This design was run with a modified .lib file in place of the original IHP SG13G2 PDK's. Gate delays, capacitances and power were changed (see the excerpt below), so these are not the results of the original IHP SG13G2. The PDK's .lef, .gds and wire RC files are unchanged.

==> config.mk <==
export PLATFORM = ihp-sg13g2
export DESIGN_NAME = cgra_host_load_resp
export DESIGN_NICKNAME = d
export VERILOG_FILES = /design/src/rtl/cgra_host_load_resp.sv
export SDC_FILE = /design/constraint.sdc
export NUM_CORES = 1
export LEC_CHECK = 0
export BUFFER_PORTS_ARGS = -buffer_cell sg13g2_buf_2
export CORE_ASPECT_RATIO = 1.2
export CORE_MARGIN = 25
export CORE_UTILIZATION = 50
export DETAILED_ROUTE_END_ITERATION = 12
export GPL_TIMING_DRIVEN = 0
export LIB_FILES = /design/modified/sg13g2_stdcell_typ_1p20V_25C.lib
export PLACE_DENSITY = 0.85
export RECOVER_POWER = 100
export SLEW_MARGIN = 20
export SYNTH_ARGS = -nofsm -noshare
export SYNTH_HDL_FRONTEND = slang
export SYNTH_SLANG_ARGS = --single-unit
export TNS_END_PERCENT = 10
==> constraint.sdc <==
create_clock -name clk -period 2.02 [get_ports clk]
set_input_delay 0.303 -clock clk [delete_from_list [all_inputs] [get_ports clk]]
set_output_delay 0.303 -clock clk [all_outputs]
set_load 0.01 [all_outputs]
==> src/rtl/cgra_host_load_resp.sv <==
// cgra_host_load_resp: host scan/load responder decoding requests to tile CMEM/DMEM and sequencing execution
module cgra_host_load_resp #(
  parameter int DATA_W      = 64,
  parameter int ADDR_W      = 16,
  parameter int NUM_TILES   = 16,
  parameter int CMEM_DEPTH  = 128,
  parameter int DMEM_DEPTH  = 1024,
  parameter int SRAM_RD_LAT = 1
) (
  input  logic                 clk,
  input  logic                 reset,
  input  logic [DATA_W-1:0]    data_in,
  input  logic [ADDR_W-1:0]    address_in,
  input  logic                 data_addr_valid,
  input  logic                 read_write,
  input  logic                 scan_start_exec,
  input  logic                 exec_done_in,
  output logic [DATA_W-1:0]    data_out,
  output logic                 data_out_valid,
  output logic                 busy,
  output logic                 exec_enable,
  output logic                 exec_end,
  output logic                 err_addr,
  output logic                 err_proto,
  output logic [NUM_TILES-1:0] tile_sel,
  output logic                 cmem_we,
  output logic                 cmem_re,
  output logic                 dmem_we,
  output logic                 dmem_re,
  output logic [10:0]          mem_addr,
  output logic [DATA_W-1:0]    mem_wdata,
  input  logic [DATA_W-1:0]    mem_rdata
);
  typedef enum logic [2:0] {IDLE, WR, RD_ISSUE, RD_WAIT, RESP, EXEC, DONE} state_t;
  state_t state_q, state_d;
  logic [1:0] cnt_q, cnt_d;
  logic [DATA_W-1:0] dout_q, dout_d, wdata_q, wdata_d;
  logic [10:0] addr_q, addr_d;
  logic [NUM_TILES-1:0] sel_q, sel_d;
  logic dval_q, dval_d, en_q, en_d, end_q, end_d, ea_q, ea_d, ep_q, ep_d, ok_q, ok_d;
  logic cwe_q, cwe_d, cre_q, cre_d, dwe_q, dwe_d, dre_q, dre_d;
  logic [3:0] tile;
  logic space, legal;
  logic [10:0] off;
  assign tile  = address_in[15:12];
  assign space = address_in[11];
  assign off   = address_in[10:0];
  assign legal = (32'(tile) < NUM_TILES) && (space ? 32'(off) < DMEM_DEPTH : 32'(off) < CMEM_DEPTH);
  always_comb begin
    state_d = state_q;
    cnt_d   = cnt_q;
    dout_d  = dout_q;
    wdata_d = wdata_q;
    addr_d  = addr_q;
    ok_d    = ok_q;
    en_d    = en_q;
    end_d   = end_q;
    ea_d    = ea_q;
    ep_d    = ep_q;
    sel_d   = '0;
    dval_d  = 1'b0;
    cwe_d   = 1'b0;
    cre_d   = 1'b0;
    dwe_d   = 1'b0;
    dre_d   = 1'b0;
    case (state_q)
      IDLE: if (data_addr_valid) begin
        state_d = read_write ? WR : RD_ISSUE;
        ok_d    = legal;
        addr_d  = off;
        wdata_d = data_in;
        ea_d    = ea_q | ~legal;
        sel_d   = legal ? NUM_TILES'(1) << tile : '0;
        cwe_d   = legal & ~space & read_write;
        dwe_d   = legal & space & read_write;
        cre_d   = legal & ~space & ~read_write;
        dre_d   = legal & space & ~read_write;
      end else if (scan_start_exec) begin
        state_d = EXEC;
        en_d    = 1'b1;
      end
      WR: state_d = IDLE;
      RD_ISSUE: begin
        state_d = RD_WAIT;
        cnt_d   = 2'(SRAM_RD_LAT - 1);
      end
      RD_WAIT: if (cnt_q == 2'd0) begin
        state_d = RESP;
        dval_d  = 1'b1;
        dout_d  = ok_q ? mem_rdata : '0;
      end else cnt_d = cnt_q - 2'd1;
      RESP: state_d = IDLE;
      EXEC: begin
        ep_d = ep_q | data_addr_valid;
        if (!scan_start_exec) begin
          state_d = IDLE;
          en_d    = 1'b0;
        end else if (exec_done_in) begin
          state_d = DONE;
          en_d    = 1'b0;
          end_d   = 1'b1;
        end
      end
      DONE: begin
        ep_d = ep_q | data_addr_valid;
        // exec_end stays up while the level is held so the host cannot re-trigger
        if (!scan_start_exec) begin
          state_d = IDLE;
          end_d   = 1'b0;
        end
      end
      default: state_d = IDLE;
    endcase
  end
  always_ff @(posedge clk) begin
    if (reset) begin
      state_q <= IDLE;
      cnt_q   <= '0;
      dout_q  <= '0;
      wdata_q <= '0;
      addr_q  <= '0;
      sel_q   <= '0;
      {dval_q, en_q, end_q, ea_q, ep_q, ok_q} <= '0;
      {cwe_q, cre_q, dwe_q, dre_q} <= '0;
    end else begin
      state_q <= state_d;
      cnt_q   <= cnt_d;
      dout_q  <= dout_d;
      wdata_q <= wdata_d;
      addr_q  <= addr_d;
      sel_q   <= sel_d;
      {dval_q, en_q, end_q, ea_q, ep_q, ok_q} <= {dval_d, en_d, end_d, ea_d, ep_d, ok_d};
      {cwe_q, cre_q, dwe_q, dre_q} <= {cwe_d, cre_d, dwe_d, dre_d};
    end
  end
  assign busy           = state_q != IDLE;
  assign data_out       = dout_q;
  assign data_out_valid = dval_q;
  assign exec_enable    = en_q;
  assign exec_end       = end_q;
  assign err_addr       = ea_q;
  assign err_proto      = ep_q;
  assign tile_sel       = sel_q;
  assign cmem_we        = cwe_q;
  assign cmem_re        = cre_q;
  assign dmem_we        = dwe_q;
  assign dmem_re        = dre_q;
  assign mem_addr       = addr_q;
  assign mem_wdata      = wdata_q;
endmodule

==> ihp-sg13g2_excerpts/config.mk <==
# Excerpt of ihp-sg13g2/config.mk
# A value set with ?= is a default, which the design's own settings replace.
export DONT_USE_CELLS += \
sg13g2_lgcp_1 \
sg13g2_sighold \
sg13g2_slgcp_1 \
sg13g2_dfrbp_2
export CORE_MARGIN ?= 17.5
export PLACE_DENSITY ?= 0.65
export MIN_ROUTING_LAYER    ?= Metal2
export MAX_ROUTING_LAYER    ?= Metal5
==> ihp-sg13g2_excerpts/tech.lef <==
# Excerpt of ihp-sg13g2/lef/sg13g2_tech.lef
LAYER Metal1
  TYPE ROUTING ;
  DIRECTION HORIZONTAL ;
  PITCH 0.42 ;
  WIDTH 0.16 ;
END Metal1
LAYER Metal2
  TYPE ROUTING ;
  DIRECTION VERTICAL ;
  PITCH 0.48 ;
  WIDTH 0.20 ;
END Metal2
LAYER Metal3
  TYPE ROUTING ;
  DIRECTION HORIZONTAL ;
  PITCH 0.42 ;
  WIDTH 0.20 ;
END Metal3
LAYER Metal4
  TYPE ROUTING ;
  DIRECTION VERTICAL ;
  PITCH 0.48 ;
  WIDTH 0.20 ;
END Metal4
LAYER Metal5
  TYPE ROUTING ;
  DIRECTION HORIZONTAL ;
  PITCH 0.42 ;
  WIDTH 0.20 ;
END Metal5
# Excerpt of ihp-sg13g2/lef/sg13g2_stdcell.lef
SITE CoreSite
  CLASS CORE ;
  SIZE 0.48 BY 3.78 ;
END CoreSite
==> ihp-sg13g2_excerpts/setRC.tcl <==
# Excerpt of ihp-sg13g2/setRC.tcl
# Resistance in kohm and capacitance in pF, per um of wire. Final timing uses extracted values instead.
set_layer_rc -layer Metal2 -resistance 2.53519E-03 -capacitance 1.69121E-04
set_layer_rc -layer Metal3 -resistance 1.54329E-03 -capacitance 1.82832E-04
set_layer_rc -layer Metal4 -resistance 6.31424E-04 -capacitance 1.66454E-04
set_layer_rc -layer Metal5 -resistance 6.84051E-04 -capacitance 8.57431E-05
set_wire_rc -signal -resistance 2.07259E-03 -capacitance 1.73072E-04
set_wire_rc -clock -resistance 2.48603E-03 -capacitance 1.44812E-04
==> ihp-sg13g2_excerpts/modified/cells.lib <==
/* modified .lib: these are not the original PDK's values */
/* An excerpt, not the whole library; the values are the modified ones that the flow read. It holds,
   for a selection of cell families, the type with the most total area after synthesis (run 1). Some
   cells of the worst setup path after layout (run 1) are included. Delay tables are given for some
   arcs of that path, cut to the rows and columns near its slews and loads. Further tables are
   examples, with their first few index points only. Other cells, attributes and tables are omitted.
   */
/* /design/modified/sg13g2_stdcell_typ_1p20V_25C.lib (modified) */
library (sg13g2_stdcell_typ_1p20V_25C) {
  delay_model : table_lookup;
  capacitive_load_unit (1,pf);
  leakage_power_unit : "1pW";
  time_unit : "1ns";
  voltage_unit : "1V";
  input_threshold_pct_fall : 50;
  input_threshold_pct_rise : 50;
  nom_voltage : 1.2;
  output_threshold_pct_fall : 50;
  output_threshold_pct_rise : 50;
  slew_lower_threshold_pct_fall : 20;
  slew_lower_threshold_pct_rise : 20;
  slew_upper_threshold_pct_fall : 80;
  slew_upper_threshold_pct_rise : 80;
  power_lut_template (POWER_7x7ds1) {
    variable_1 : input_transition_time;
    variable_2 : total_output_net_capacitance;
  }
  lu_table_template (TIMING_DELAY_7x7ds1) {
    variable_1 : input_net_transition;
    variable_2 : total_output_net_capacitance;
  }
  power_lut_template (passive_POWER_7x1ds1) {
    variable_1 : input_transition_time;
  }
  cell (sg13g2_a21oi_1) {
    area : 9.072;
    cell_leakage_power : 224.375;
    pin (Y) {
      direction : "output";
      function : "!((A1*A2)+B1)";
      timing () {
        related_pin : "A2";
        timing_sense : negative_unate;
        timing_type : combinational;
        cell_rise (TIMING_DELAY_7x7ds1) {
          index_1 ("0.0186, 0.0966");
          index_2 ("0.001, 0.0234");
          values ( \
            "0.0659346, 0.223741", \
            "0.0997494, 0.263564" \
          );
        }
      }
      internal_power () {
        related_pin : "B1";
        rise_power (POWER_7x7ds1) {
          index_1 ("0.0186, 0.0966");
          index_2 ("0.001, 0.0234");
          values ( \
            "0.00222683, 0.00267113", \
            "0.0021678, 0.00242401" \
          );
        }
      }
    }
    pin (A1) {
      direction : "input";
      capacitance : 0.00298378;
      rise_capacitance : 0.00295606;
      fall_capacitance : 0.0030115;
    }
    pin (A2) {
      direction : "input";
      capacitance : 0.003019;
      rise_capacitance : 0.00306486;
      fall_capacitance : 0.00297313;
    }
    pin (B1) {
      direction : "input";
      capacitance : 0.00284951;
      rise_capacitance : 0.00291931;
      fall_capacitance : 0.00277971;
    }
  }
  cell (sg13g2_and3_1) {
    area : 12.7008;
    cell_leakage_power : 218.526;
    pin (X) {
      direction : "output";
      function : "(A*B*C)";
      timing () {
        related_pin : "A";
        timing_sense : positive_unate;
        timing_type : combinational;
        cell_rise (TIMING_DELAY_7x7ds1) {
          index_1 ("0.0186, 0.0966");
          index_2 ("0.001, 0.0234, 0.039");
          values ( \
            "0.0710213, 0.130751, 0.165482", \
            "0.096143, 0.156276, 0.191235" \
          );
        }
      }
    }
    pin (A) {
      direction : "input";
      capacitance : 0.00342322;
      rise_capacitance : 0.00341361;
      fall_capacitance : 0.00343282;
    }
    pin (B) {
      direction : "input";
      capacitance : 0.00339445;
      rise_capacitance : 0.00345132;
      fall_capacitance : 0.00333759;
    }
    pin (C) {
      direction : "input";
      capacitance : 0.00340535;
      rise_capacitance : 0.00347842;
      fall_capacitance : 0.00333227;
    }
  }
  cell (sg13g2_buf_1) {
    area : 7.2576;
    cell_leakage_power : 250.42;
    pin (X) {
      direction : "output";
      function : "A";
    }
    pin (A) {
      direction : "input";
      capacitance : 0.00264817;
      rise_capacitance : 0.00268249;
      fall_capacitance : 0.00261384;
    }
  }
  cell (sg13g2_dfrbpq_1) {
    area : 48.9888;
    cell_leakage_power : 770.879;
    pin (Q) {
      direction : "output";
      function : "IQ";
      timing () {
        related_pin : "CLK";
        timing_sense : non_unate;
        timing_type : rising_edge;
        cell_rise (TIMING_DELAY_7x7ds1) {
          index_1 ("0.0186, 0.0966");
          index_2 ("0.001, 0.0234");
          values ( \
            "0.109418, 0.155089", \
            "0.135718, 0.181791" \
          );
        }
      }
    }
    pin (CLK) {
      direction : "input";
      capacitance : 0.00307434;
      rise_capacitance : 0.00329598;
      fall_capacitance : 0.00281577;
      internal_power () {
        rise_power (passive_POWER_7x1ds1) {
          index_1 ("0.0186, 0.0966, 0.174");
          values ( \
            "0.0161283, 0.0155643, 0.0156029" \
          );
        }
      }
    }
    pin (D) {
      direction : "input";
      capacitance : 0.00157578;
      rise_capacitance : 0.00156458;
      fall_capacitance : 0.00158699;
    }
    pin (RESET_B) {
      direction : "input";
      capacitance : 0.00564619;
      rise_capacitance : 0.00565721;
      fall_capacitance : 0.005637;
    }
    ff (IQ,IQN) {
      clear : "RESET_B'";
      clocked_on : "CLK";
      next_state : "D";
    }
  }
  cell (sg13g2_dlygate4sd3_1) {
    area : 16.3296;
    pin (X) {
      direction : "output";
      function : "A";
      timing () {
        related_pin : "A";
        timing_sense : positive_unate;
        timing_type : combinational;
        cell_rise (TIMING_DELAY_7x7ds1) {
          index_1 ("0.0966, 0.174");
          index_2 ("0.001, 0.0234");
          values ( \
            "0.289252, 0.347708", \
            "0.311755, 0.37015" \
          );
        }
      }
    }
    pin (A) {
      direction : "input";
      capacitance : 0.00175705;
      rise_capacitance : 0.0017353;
      fall_capacitance : 0.00177881;
    }
  }
  cell (sg13g2_inv_1) {
    area : 5.4432;
    cell_leakage_power : 95.7649;
    pin (Y) {
      direction : "output";
      function : "!(A)";
      timing () {
        related_pin : "A";
        timing_sense : negative_unate;
        timing_type : combinational;
        cell_rise (TIMING_DELAY_7x7ds1) {
          index_1 ("0.0186, 0.0966, 0.174");
          index_2 ("0.001, 0.0234, 0.039");
          values ( \
            "0.0170687, 0.0704644, 0.106354", \
            "0.0330617, 0.105725, 0.143044", \
            "0.0410512, 0.133655, 0.175327" \
          );
        }
      }
    }
    pin (A) {
      direction : "input";
      capacitance : 0.00263805;
      rise_capacitance : 0.00268566;
      fall_capacitance : 0.00259045;
    }
  }
  cell (sg13g2_mux2_1) {
    area : 18.144;
    cell_leakage_power : 509.922;
    pin (X) {
      direction : "output";
      function : "(!S*A0)+(S*A1)";
      timing () {
        related_pin : "A0";
        timing_sense : positive_unate;
        timing_type : combinational;
        cell_rise (TIMING_DELAY_7x7ds1) {
          index_1 ("0.0186, 0.0966");
          index_2 ("0.001, 0.0234, 0.039");
          values ( \
            "0.0521009, 0.0986729, 0.127947", \
            "0.0755211, 0.122313, 0.15165" \
          );
        }
      }
    }
    pin (A0) {
      direction : "input";
      capacitance : 0.00344788;
      rise_capacitance : 0.00350053;
      fall_capacitance : 0.00339522;
    }
    pin (A1) {
      direction : "input";
      capacitance : 0.00357692;
      rise_capacitance : 0.00362936;
      fall_capacitance : 0.00352448;
    }
    pin (S) {
      direction : "input";
      capacitance : 0.00626238;
      rise_capacitance : 0.00631977;
      fall_capacitance : 0.006205;
    }
  }
  cell (sg13g2_nand2_1) {
    area : 7.2576;
    cell_leakage_power : 120.243;
    pin (Y) {
      direction : "output";
      function : "!(A*B)";
      internal_power () {
        related_pin : "B";
        rise_power (POWER_7x7ds1) {
          index_1 ("0.0186, 0.0966");
          index_2 ("0.001, 0.0234");
          values ( \
            "0.00209078, 0.00224892", \
            "0.00192727, 0.00210301" \
          );
        }
      }
    }
    pin (A) {
      direction : "input";
      capacitance : 0.00323224;
      rise_capacitance : 0.00327896;
      fall_capacitance : 0.00318553;
    }
    pin (B) {
      direction : "input";
      capacitance : 0.00333549;
      rise_capacitance : 0.00346755;
      fall_capacitance : 0.00320342;
    }
  }
  cell (sg13g2_nand2b_1) {
    area : 9.072;
    pin (Y) {
      direction : "output";
      function : "!(!A_N*B)";
      timing () {
        related_pin : "B";
        timing_sense : negative_unate;
        timing_type : combinational;
        cell_fall (TIMING_DELAY_7x7ds1) {
          index_1 ("0.0186, 0.0966, 0.174");
          index_2 ("0.001, 0.0234");
          values ( \
            "0.0317985, 0.111305", \
            "0.051382, 0.141091", \
            "0.0633578, 0.167018" \
          );
        }
      }
    }
    pin (A_N) {
      direction : "input";
      capacitance : 0.00251124;
      rise_capacitance : 0.00254475;
      fall_capacitance : 0.00247773;
    }
    pin (B) {
      direction : "input";
      capacitance : 0.00338841;
      rise_capacitance : 0.00352096;
      fall_capacitance : 0.00325588;
    }
  }
  cell (sg13g2_nor2_1) {
    area : 7.2576;
    cell_leakage_power : 199.016;
    pin (Y) {
      direction : "output";
      function : "!(A+B)";
    }
    pin (A) {
      direction : "input";
      capacitance : 0.00431777;
      rise_capacitance : 0.0042773;
      fall_capacitance : 0.00435824;
    }
    pin (B) {
      direction : "input";
      capacitance : 0.00414507;
      rise_capacitance : 0.00424973;
      fall_capacitance : 0.00404038;
    }
  }
  cell (sg13g2_nor3_1) {
    area : 9.072;
    pin (Y) {
      direction : "output";
      function : "!(A+B+C)";
      timing () {
        related_pin : "C";
        timing_sense : negative_unate;
        timing_type : combinational;
        cell_rise (TIMING_DELAY_7x7ds1) {
          index_1 ("0.0186, 0.0966");
          index_2 ("0.001, 0.0234");
          values ( \
            "0.0406778, 0.189368", \
            "0.0591467, 0.211137" \
          );
        }
      }
    }
    pin (A) {
      direction : "input";
      capacitance : 0.00427559;
      rise_capacitance : 0.00421758;
      fall_capacitance : 0.00433358;
    }
    pin (B) {
      direction : "input";
      capacitance : 0.00429161;
      rise_capacitance : 0.00427796;
      fall_capacitance : 0.00430527;
    }
    pin (C) {
      direction : "input";
      capacitance : 0.00411624;
      rise_capacitance : 0.00422618;
      fall_capacitance : 0.0040063;
    }
  }
  cell (sg13g2_o21ai_1) {
    area : 9.072;
    cell_leakage_power : 317.866;
    pin (Y) {
      direction : "output";
      function : "!((A1+A2)*B1)";
      timing () {
        related_pin : "A1";
        timing_sense : negative_unate;
        timing_type : combinational;
        cell_rise (TIMING_DELAY_7x7ds1) {
          index_1 ("0.0186, 0.0966, 0.174");
          index_2 ("0.001, 0.0234");
          values ( \
            "0.0541416, 0.181138", \
            "0.0772321, 0.207386", \
            "0.092246, 0.22985" \
          );
        }
      }
    }
    pin (A1) {
      direction : "input";
      capacitance : 0.00330412;
      rise_capacitance : 0.0033949;
      fall_capacitance : 0.00321334;
    }
    pin (A2) {
      direction : "input";
      capacitance : 0.00327379;
      rise_capacitance : 0.00345699;
      fall_capacitance : 0.00309059;
    }
    pin (B1) {
      direction : "input";
      capacitance : 0.00314544;
      rise_capacitance : 0.00323363;
      fall_capacitance : 0.00305725;
    }
  }
  cell (sg13g2_or2_1) {
    area : 9.072;
    cell_leakage_power : 171.194;
    pin (X) {
      direction : "output";
      function : "(A+B)";
      timing () {
        related_pin : "A";
        timing_sense : positive_unate;
        timing_type : combinational;
        cell_rise (TIMING_DELAY_7x7ds1) {
          index_1 ("0.0186, 0.0966");
          index_2 ("0.001, 0.0234");
          values ( \
            "0.0501664, 0.108883", \
            "0.0832421, 0.142425" \
          );
        }
      }
    }
    pin (A) {
      direction : "input";
      capacitance : 0.00306125;
      rise_capacitance : 0.00304953;
      fall_capacitance : 0.00307296;
    }
    pin (B) {
      direction : "input";
      capacitance : 0.00284843;
      rise_capacitance : 0.00291271;
      fall_capacitance : 0.00278413;
    }
  }
  cell (sg13g2_tiehi) {
    area : 7.2576;
    cell_leakage_power : 103.358;
    pin (L_HI) {
      direction : "output";
      function : "1";
    }
  }
  cell (sg13g2_xor2_1) {
    area : 14.5152;
    cell_leakage_power : 471.283;
    pin (X) {
      direction : "output";
      function : "(A^B)";
      timing () {
        related_pin : "A";
        timing_sense : non_unate;
        timing_type : combinational;
        cell_rise (TIMING_DELAY_7x7ds1) {
          index_1 ("0.0186, 0.0966");
          index_2 ("0.001, 0.0234, 0.039");
          values ( \
            "0.0634243, 0.20592, 0.303516", \
            "0.0943268, 0.241668, 0.339581" \
          );
        }
      }
    }
    pin (A) {
      direction : "input";
      capacitance : 0.00586018;
      rise_capacitance : 0.00592992;
      fall_capacitance : 0.00579042;
    }
    pin (B) {
      direction : "input";
      capacitance : 0.00523832;
      rise_capacitance : 0.00532111;
      fall_capacitance : 0.00515554;
    }
  }
}
# results with the modified .lib
Cells and area after synthesis (run 1), for the excerpt's cell types:

Instances and area
* dfrbpq_1: number 170, area 8328.1 um^2
* a21oi_1: number 147, area 1333.6 um^2
* nand2_1: number 155, area 1124.9 um^2
* nand2b_1: number 70, area 635.0 um^2
* buf_1: number 32, area 232.2 um^2
* nor2_1: number 19, area 137.9 um^2
* o21ai_1: number 8, area 72.6 um^2
* mux2_1: number 3, area 54.4 um^2
* and3_1: number 3, area 38.1 um^2
* or2_1: number 4, area 36.3 um^2
* inv_1: number 6, area 32.7 um^2
* nor3_1: number 2, area 18.1 um^2
* xor2_1: number 1, area 14.5 um^2
* tiehi: number 1, area 7.3 um^2
* types not in the excerpt (18): number 134, area 1471.4 um^2
* all cells: number 755, area 13537.2 um^2

Cell delays on the worst setup path of the routed design (run 1):

Loads are pin plus wire capacitance. Wire resistance can move a delay away from a plain table lookup.

* path type: register to register
* launch clock arrival: 0.2858 ns

Arc by arc
* dfrbpq_1: arc CLK->Q, edges rise->rise, wire delay to the input 0.0000 ns, input transition 0.0205 ns, fanout 1, output load 0.0042 pF, cell delay 0.1166 ns, output arrival 0.4024 ns
* buf_1: arc A->X, edges rise->rise, wire delay to the input 0.0000 ns, input transition 0.0201 ns, fanout 6, output load 0.0267 pF, cell delay 0.0938 ns, output arrival 0.4962 ns
* nand2b_1: arc B->Y, edges rise->fall, wire delay to the input 0.0001 ns, input transition 0.0861 ns, fanout 2, output load 0.0112 pF, cell delay 0.0888 ns, output arrival 0.5851 ns
* nor3_1: arc C->Y, edges fall->rise, wire delay to the input 0.0001 ns, input transition 0.0678 ns, fanout 3, output load 0.0186 pF, cell delay 0.1708 ns, output arrival 0.7560 ns
* buf_8: arc A->X, edges rise->rise, wire delay to the input 0.0002 ns, input transition 0.1939 ns, fanout 3, output load 0.0194 pF, cell delay 0.0978 ns, output arrival 0.8539 ns
* buf_1: arc A->X, edges rise->rise, wire delay to the input 0.0001 ns, input transition 0.0235 ns, fanout 8, output load 0.0522 pF, cell delay 0.1467 ns, output arrival 1.0007 ns
* dlygate4sd3_1: arc A->X, edges rise->rise, wire delay to the input 0.0030 ns, input transition 0.1624 ns, fanout 3, output load 0.0124 pF, cell delay 0.3381 ns, output arrival 1.3418 ns
* buf_1: arc A->X, edges rise->rise, wire delay to the input 0.0001 ns, input transition 0.0518 ns, fanout 8, output load 0.0386 pF, cell delay 0.1290 ns, output arrival 1.4709 ns
* nand3_1: arc C->Y, edges rise->fall, wire delay to the input 0.0004 ns, input transition 0.1220 ns, fanout 1, output load 0.0080 pF, cell delay 0.1118 ns, output arrival 1.5831 ns
* a21oi_1: arc A2->Y, edges fall->rise, wire delay to the input 0.0001 ns, input transition 0.0832 ns, fanout 1, output load 0.0031 pF, cell delay 0.1094 ns, output arrival 1.6926 ns

* data arrival time: 1.6927 ns
* required time: 2.2131 ns
* slack: 0.5204 ns

# results with the modified .lib
==> results of run 1 <==
[worst max-delay path, cell delays in order, from the launching register on]
cell and delay (ps):
dfrbpq_1 120, buf_1 90, nand2b_1 90, nor3_1 170
buf_8 100, buf_1 150, dlygate4sd3_1 340, buf_1 130
nand3_1 110, a21oi_1 110
[metal layers]
metal | vias up | wire length (µm) | part of all wire (%) | GRT usage [%]
Metal1 | 3665 | - | - | -
Metal2 | 3282 | 20100 | 52 | 28.0
Metal3 | 155 | 17300 | 45 | 17.3
Metal4 | 0 | 978 | 2.5 | 0.107
Metal5 | - | 0 | 0 | 0
[cell usage after synthesis, types with 3 or more instances]
cell      count
nor2_1       19
buf_1        32
o21ai_1       8
a21oi_1     147
mux2_1        3
nand3_1      66
dfrbpq_1    170
inv_1         6
buf_8         8
buf_2        14
nand2_1     155
nand4_1       3
nor2b_1       9
and2_1        3
or2_1         4
nand2b_1     70
buf_4        11
nor4_1        6
and3_1        3
[flip-flops by register name, summed over array words and instances (netlist names)]
signal,cells
cmem_re,1
cmem_we,1
cnt_q,2
data_out,64
data_out_valid,1
dmem_re,1
dmem_we,1
err_addr,1
err_proto,1
exec_enable,1
exec_end,1
mem_addr,11
mem_wdata,64
ok_q,1
state_q,3
tile_sel,16
[layout make-up]
| cell class | instances | area (µm²) |
|---|---|---|
| sequential | 170 | 8330 |
| fill | 1287 | 7510 |
| multi-input combinational | 513 | 4440 |
| timing repair buffer | 367 | 2920 |
| clock buffer | 59 | 1590 |
| tie | 170 | 1230 |
| buffer | 65 | 537 |
| inverter | 6 | 32.7 |
[logic make-up (layout without fill, tap and decap cells)]
group / count (synthesis) / count (layout) / share of synthesized area [%]
buf+inv: 71 / 497 / 5.47
xor+xnor: 1 / 1 / 0.107
simple gates: 348 / 348 / 21.5
flops: 170 / 170 / 61.5
compound gates: 161 / 161 / 11.0
other cells: 1 / 170 / 0.0536
mux: 3 / 3 / 0.402
[metrics by stage]
stage / power, mW / cell area, µm² / setup WS, ps
floorplan: 7.56 / 14800 / 1060
global placement: 7.95 / 17600 / 874
detailed placement: 8.04 / 18000 / 668
CTS: 12.5 / 19600 / 754
global route: 12.7 / 19100 / 410
finish: 12.4 / 19100 / 520
[final timing paths]
check                 end  slack [ps]  depth (start not counted)
max          data_out[29]         520                          9
min               dmem_re         160                          2
max reg2reg  data_out[29]         520                          9
min reg2reg      cnt_q[1]         220                          2
[where the power goes]
part	internal [mW]	total [mW]	switching, mW
clock network	3.30	4.50	1.21
registers	6.98	7.03	0.0539
logic	0.381	0.880	0.498
total	10.7	12.4	1.76
==> impl_metrics.ini, run 1 <==
[status]
outcome = finished, violations left
violations = max-fanout violations

[routing]
wl_per_cell_um = 28.5
vias = 7102
first_pass_iters = 4
via_per_inst = 5.26
drcViolationCount = 0
drtIter0Drc = 464
route.final.wire_length_um = 38400
route.antenna.remaining_nets = 0

[timing]
skew_ps = 7.28
fmax_ghz = 0.667
tns_ps = 0
hold_ws_ps = 158
worst_slew_pin_slew_ps = 282
max_slew_margin_pct = 88.7
slew_violations = 0
min_period_over_period_pct = 74.2
rsz0062_at_grt = no
fin_crit_ps = 1500
hold_violations = 0
setup_viol = 0
drv_fanout = 1

[synthesis]
postSynthCellCount = 755
synth_seq_cells = 170
netlist_area_um2 = 13500
yosysUniqueCellTypes = 32
seq_area_frac_synth_pct = 61.5
synthTopCellsByArea = dfrbpq_1 62%, a21oi_1 9.9%, nand2_1 8.3%, nand2b_1 4.7%, nand3_1 4.4%
synth.avg_cell_area_um2 = 17.9
yosysTopAreaCell = dfrbpq_1
yosysWarnings = 1
ys.flop_type = dfrbpq_1
yosys.area.top_type_share_pct = 61.5

[cts]
root_buffer = buf_8
cts_resized = 0
cts_hold_buf = 0
htree_levels = 5
cts_num_sinks = 170
postCtsSetupRepairBufs = 0
cts_tree = built
clk_path_buf_depth = 3
clkTransAtPathRegs_ps = 20
worstSkewPairLatency_ps = 290
cts_buffers = 49

[die]
ios = 315
n_tap_cell = 0
die_x_um = 200
die_area_um2 = 46100
core_area_um2 = 26600
start_util_pct = 50.9
fp-row-count = 47
die_height_um = 230

[power_and_ir_drop]
p_leak_nw = 1060
peakVddDrop_mv = 19.5
power_per_cell_area_nw_per_um2 = 650

[worst_setup_path]
cp_max_fo = 8
crit_required_ps = 2210
cp.arrival_ps = 1690
worstSetupEndpointType = flop
cp-startpoint = state_q[0]
cp-start-kind = flop
crit_type = flop to flop
r2r_start = state_q[0]

[cells_and_area]
nets = 1492
area_growth_pct = 41.1
utilization_pct = 71.8
final_common_cell = buf_1
drive_gt1_share_pct = 15.7
fin_cells = 1350
final_cell_mix = 279 x buf_1, 170 x dfrbpq_1, 170 x tiehi, 156 x buf_2, 155 x nand2_1
n_antenna_cell = 0

[job]
maxCapViolCount = 0

[grt]
globalRouteOverflowTotal = 0
grt_max_degree = 17
grt_util_all_layers_pct = 11.1
grt_first_pass_wirelength_um = 55600
antenna_found_initial = 0
grt_pass1_vias = 7176

[placement]
io_buffer_count = 309
dp_cells = 1291
hpwl_um = 31300
routabilityCongestion = 0.626

[hold_path]
min-delay-start = address_in[11]
hp-class = input port to flop
Power figures use the tool's default switching activity.
==> inputs of run 2 (changes only) <==
clock period = 1.4 ns   (was 2.02 ns; I/O delays follow)
# results with the modified .lib
==> run 2 against run 1 <==
Effect of this change: the flow still finishes with violations (max-fanout violations); critical path depth up 1; hold slack got worse by 94 ps; sequential cell count unchanged; utilization hardly changed; design area about the same; clock skew about the same; wire length decreased by 0.11%; global-route usage stayed put.
==> impl_metrics.ini, run 2 (synthesis results as in run 1) <==
[worst_setup_path]
crit_type = flop to flop
cp.arrival_ps = 1410
r2r-end = mem_wdata[15]
critical-path-top-delay-family = buffers and inverters
r2r_setup_slack_ps = 180
slowest_delay_ps = 140
worstSetupEndpointType = flop
r2r_start = state_q[0]
cp_common_cell = buf_1
slowest_stage = buf_1
cp-start-kind = flop
crit_buf_inv = 6
cp_max_fo = 8
crit_required_ps = 1590
crit_chain = buf_1 -> or2_1 -> buf_2 -> nor2_2 -> buf_1 -> buf_1 -> buf_1 -> buf_1 -> nand2_1 -> a21oi_1
r2r_cells = 10

[status]
violations = max-fanout violations
outcome = finished, violations left

[timing]
max_slew_margin_pct = 88.2
skew_ps = 7.67
fmax_ghz = 0.818
worst_slew_pin_slew_ps = 295
fin_crit_ps = 1220
setup_viol = 0
tns_ps = 0
drv_fanout = 1
hold_violations = 0
rsz0062_at_grt = no
slew_violations = 0
min_period_over_period_pct = 87.3

[cells_and_area]
utilization_pct = 71.8
final_common_cell = buf_1
final_cell_mix = 278 x buf_1, 170 x dfrbpq_1, 170 x tiehi, 158 x buf_2, 155 x nand2_1
fin_area_um2 = 19100
drive_gt1_share_pct = 16.1
nets = 1492
n_antenna_cell = 0
area_growth_pct = 41.1

[cts]
cts_hold_buf = 0
cts_buffers = 49
cts_resized = 0
worstSkewPairLatency_ps = 290
root_buffer = buf_8
postCtsSetupRepairBufs = 0
htree_levels = 5
clkTransAtPathRegs_ps = 20
clk_path_buf_depth = 3
cts_tree = built
cts_num_sinks = 170

[placement]
placedInstanceArea_um2 = 18000
io_buffer_count = 309
routabilityCongestion = 0.626
hpwl_um = 31300

[hold_path]
holdPathEnd = dmem_re
min-delay-start = address_in[11]
whs_path_depth = 2
hp-class = input port to flop

[routing]
vias = 7090
route.antenna.remaining_nets = 0
first_pass_iters = 4
route.final.wire_length_um = 38400
drtIter0Drc = 461
via_per_inst = 5.25
drcViolationCount = 0
wl_per_cell_um = 28.4

[die]
start_util_pct = 50.9
ios = 315
n_tap_cell = 0
core_area_um2 = 26600
die_area_um2 = 46100
fp-row-count = 47
die_x_um = 200
die_height_um = 230

[grt]
globalRouteOverflowTotal = 0
antenna_found_initial = 0
grt_max_degree = 17
grt_first_pass_wirelength_um = 55600
grt_util_all_layers_pct = 11.1
grt_pass1_vias = 7176

[power_and_ir_drop]
p_leak_nw = 1060
power_per_cell_area_nw_per_um2 = 938
peakVddDrop_mv = 28.2

[job]
maxCapViolCount = 0
run 2: worst reg2reg max path, delay by kind of cell, from the launching register on:
family                 cells  stage delay, ps
flip-flops                 1             110
AO/OA/AOI/OAI              1             100
buffers and inverters      6             640
AND/OR/NAND/NOR            3             270
run 2: cell type report:
class | count | area [µm²]
Buffer | 65 | 539
Timing Repair Buffer | 367 | 2930
Tie cell | 170 | 1230
Multi-Input combinational cell | 513 | 4450
Clock buffer | 59 | 1590
Sequential cell | 170 | 8330
Inverter | 6 | 32.7
Fill cell | 1284 | 7500
run 2: through the flow:
step           power [mW]  std cells  hold slack [ps]  setup slack (ps)
5_1_grt              18.3       1350             38.3              52.0
2_1_floorplan        10.9        924              209               530
4_1_cts              18.1       1350             44.3               134
3_3_place_gp         11.5       1233              220               347
6_report             17.9       1350             63.9               178
3_5_place_dp         11.6       1291              228               141
run 2: where the power goes:
part	total (mW)	switching (mW)	internal, mW
Sequential	10.1	0.0776	10.1
Combinational	1.28	0.721	0.559
Clock	6.49	1.74	4.75
Total	17.9	2.54	15.4
run 2: per-layer routing:
metal | vias up | track usage (%) | routed length [µm] | part of all wire, %
Metal5 | - | 0 | 0 | 0
Metal4 | 0 | 0.107 | 1080 | 2.8
Metal3 | 170 | 17.3 | 17300 | 45
Metal2 | 3256 | 28.0 | 20000 | 52
Metal1 | 3664 | - | - | -
run 2: worst max-delay path by stage:
stage                          startpoint       endpoint  slack [ps]  cells after the start
after floorplan           data_addr_valid       err_addr         530                      8
after global placement      address_in[7]   tile_sel[10]         350                      5
after detailed placement  data_addr_valid  mem_wdata[36]         140                      9
after CTS                      state_q[2]   data_out[39]         130                      9
after global routing           state_q[2]   data_out[61]          50                      9
final                          state_q[0]  mem_wdata[15]         180                     10
==> inputs of run 3 (changes only) <==
CORE_UTILIZATION = 45   (was 50)
CTS_BUF_LIST = sg13g2_buf_2 sg13g2_buf_4 sg13g2_buf_8   (was not set)
PLACE_DENSITY = 0.78   (was 0.85)
# results with the modified .lib
==> run 3 against run 2 <==
Effect of this change: the run still ends with max-fanout violations unresolved; first-iteration DRC count decreased by 1.1%; wire length decreased by 0.71%; fmax decreased by 3.6%; critical path depth decreased by 1; die area increased by 8.5%; via count decreased by 3.2%; setup slack got worse by 45 ps; final cell count unchanged; design area decreased by 1.7%; highest routed layer is now Metal5.
==> impl_metrics.ini, run 3 (synthesis results as in run 1) <==
[status]
outcome = finished, violations left
violations = max-fanout violations

[routing]
drcViolationCount = 0
vias = 6865
route.antenna.remaining_nets = 0
drtIter0Drc = 456
via_per_inst = 5.09
metal2_length_um = 19800
first_pass_iters = 4
dr_wl_metal4_um = 737
route.final.wire_length_um = 38100
wl_per_cell_um = 28.2
metal3_length_um = 17500

[die]
n_tap_cell = 0
fp-row-count = 49
ios = 315
die_height_um = 240
core_area_um2 = 29200
start_util_pct = 46.4
die_x_um = 208
die_area_um2 = 50000

[power_and_ir_drop]
peakVddDrop_mv = 17.6
p_leak_nw = 1330
power_per_cell_area_nw_per_um2 = 888
total_power_mw = 16.7

[cts]
worstSkewPairLatency_ps = 230
root_buffer = buf_8
cts_buffers = 49
cts_num_sinks = 170
cts_resized = 0
clk_path_buf_depth = 3
cts_tree = built
clkTransAtPathRegs_ps = 20
postCtsSetupRepairBufs = 0
cts_hold_buf = 0
htree_levels = 5

[grt]
grt_util_all_layers_pct = 9.97
grt_max_degree = 17
globalRouteOverflowTotal = 0
grt_pass1_vias = 7169
antenna_found_initial = 0
grt_first_pass_wirelength_um = 54700

[worst_setup_path]
crit_chain = buf_4 -> nand2b_1 -> nor3_2 -> dlygate4sd2_1 -> buf_1 -> buf_8 -> buf_1 -> nand3_1 -> a21oi_1
crit_buf_inv = 5
slowest_stage = dlygate4sd2_1
critical-path-top-delay-family = buffers and inverters
cp_max_fo = 8
cp-start-kind = flop
crit_type = flop to flop
worstSetupEndpointType = flop
crit_required_ps = 1530
cp.arrival_ps = 1400
cp_common_cell = buf_1
slowest_delay_ps = 180

[timing]
tns_ps = 0
fmax_ghz = 0.789
drv_fanout = 1
skew_ps = 5.04
slew_violations = 0
worst_slew_pin_slew_ps = 322
min_period_over_period_pct = 90.5
rsz0062_at_grt = no
max_slew_margin_pct = 87.2
fin_crit_ps = 1270
setup_viol = 0
hold_violations = 0

[cells_and_area]
final_cell_mix = 276 x buf_1, 170 x dfrbpq_1, 170 x tiehi, 158 x buf_2, 155 x nand2_1
final_common_cell = buf_1
drive_gt1_share_pct = 16.1
nets = 1492
n_antenna_cell = 0
area_growth_pct = 38.7

[hold_path]
hp-class = input port to flop

[placement]
routabilityCongestion = 0.592
hpwl_um = 31800
io_buffer_count = 309

[job]
maxCapViolCount = 0
run 3: cell types whose count changed in the layout (fill, tap and decap cells not counted):
cell and delta:
buf_16 -16, buf_8 +16, buf_1 -2, dlygate4sd1_1 +1
dlygate4sd2_1 +1
run 3: worst register-to-register path: stages, from the launching register on:
cell and delay [ps]:
dfrbpq_1 120, buf_4 60, nand2b_1 130, nor3_2 130, dlygate4sd2_1 180, buf_1 140
buf_8 90, buf_1 120, nand3_1 100, a21oi_1 100
run 3: final timing paths:
path              slack, ps      startpoint      endpoint  cells after the start
setup / recovery        130      state_q[2]  data_out[56]                      9
hold / removal          120  address_in[11]       dmem_we                      2
setup reg to reg        130      state_q[2]  data_out[56]                      9
hold reg to reg         230        cnt_q[1]      cnt_q[1]                      2
run 3: through the flow:
step	area [µm²]	setup WS [ps]	hold WS (ps)	util [%]	cells
floorplan	14800	530	209	-	924
global placement	17600	324	223	60.2	1233
detailed placement	18000	134	225	61.7	1291
CTS	19200	127	96.8	66.0	1350
global route	18800	18.5	93.8	64.4	1350
finish	18800	133	119	64.4	1350
run 3: per-layer routing:
| metal | global-route usage, % | share of wire, % | vias up |
|---|---|---|---|
| Metal3 | 16.1 | 46 | 111 |
| Metal1 | - | - | 3673 |
| Metal5 | 0 | 0.055 | - |
| Metal2 | 24.6 | 52 | 3079 |
| Metal4 | 0 | 1.9 | 2 |
run 3: area by class of cell:
type / instances / area [µm²]
Clock buffer: 59 / 1250
Tie cell: 170 / 1230
Sequential cell: 170 / 8330
Fill cell: 1584 / 10400
Multi-Input combinational cell: 513 / 4450
Inverter: 6 / 32.7
Buffer: 65 / 555
Timing Repair Buffer: 367 / 2920
run 3: power breakdown:
part	switching, mW	total [mW]	internal, mW
combinational	0.716	1.27	0.555
sequential	0.0788	10.1	10.1
clock	1.59	5.24	3.65
total	2.38	16.7	14.3
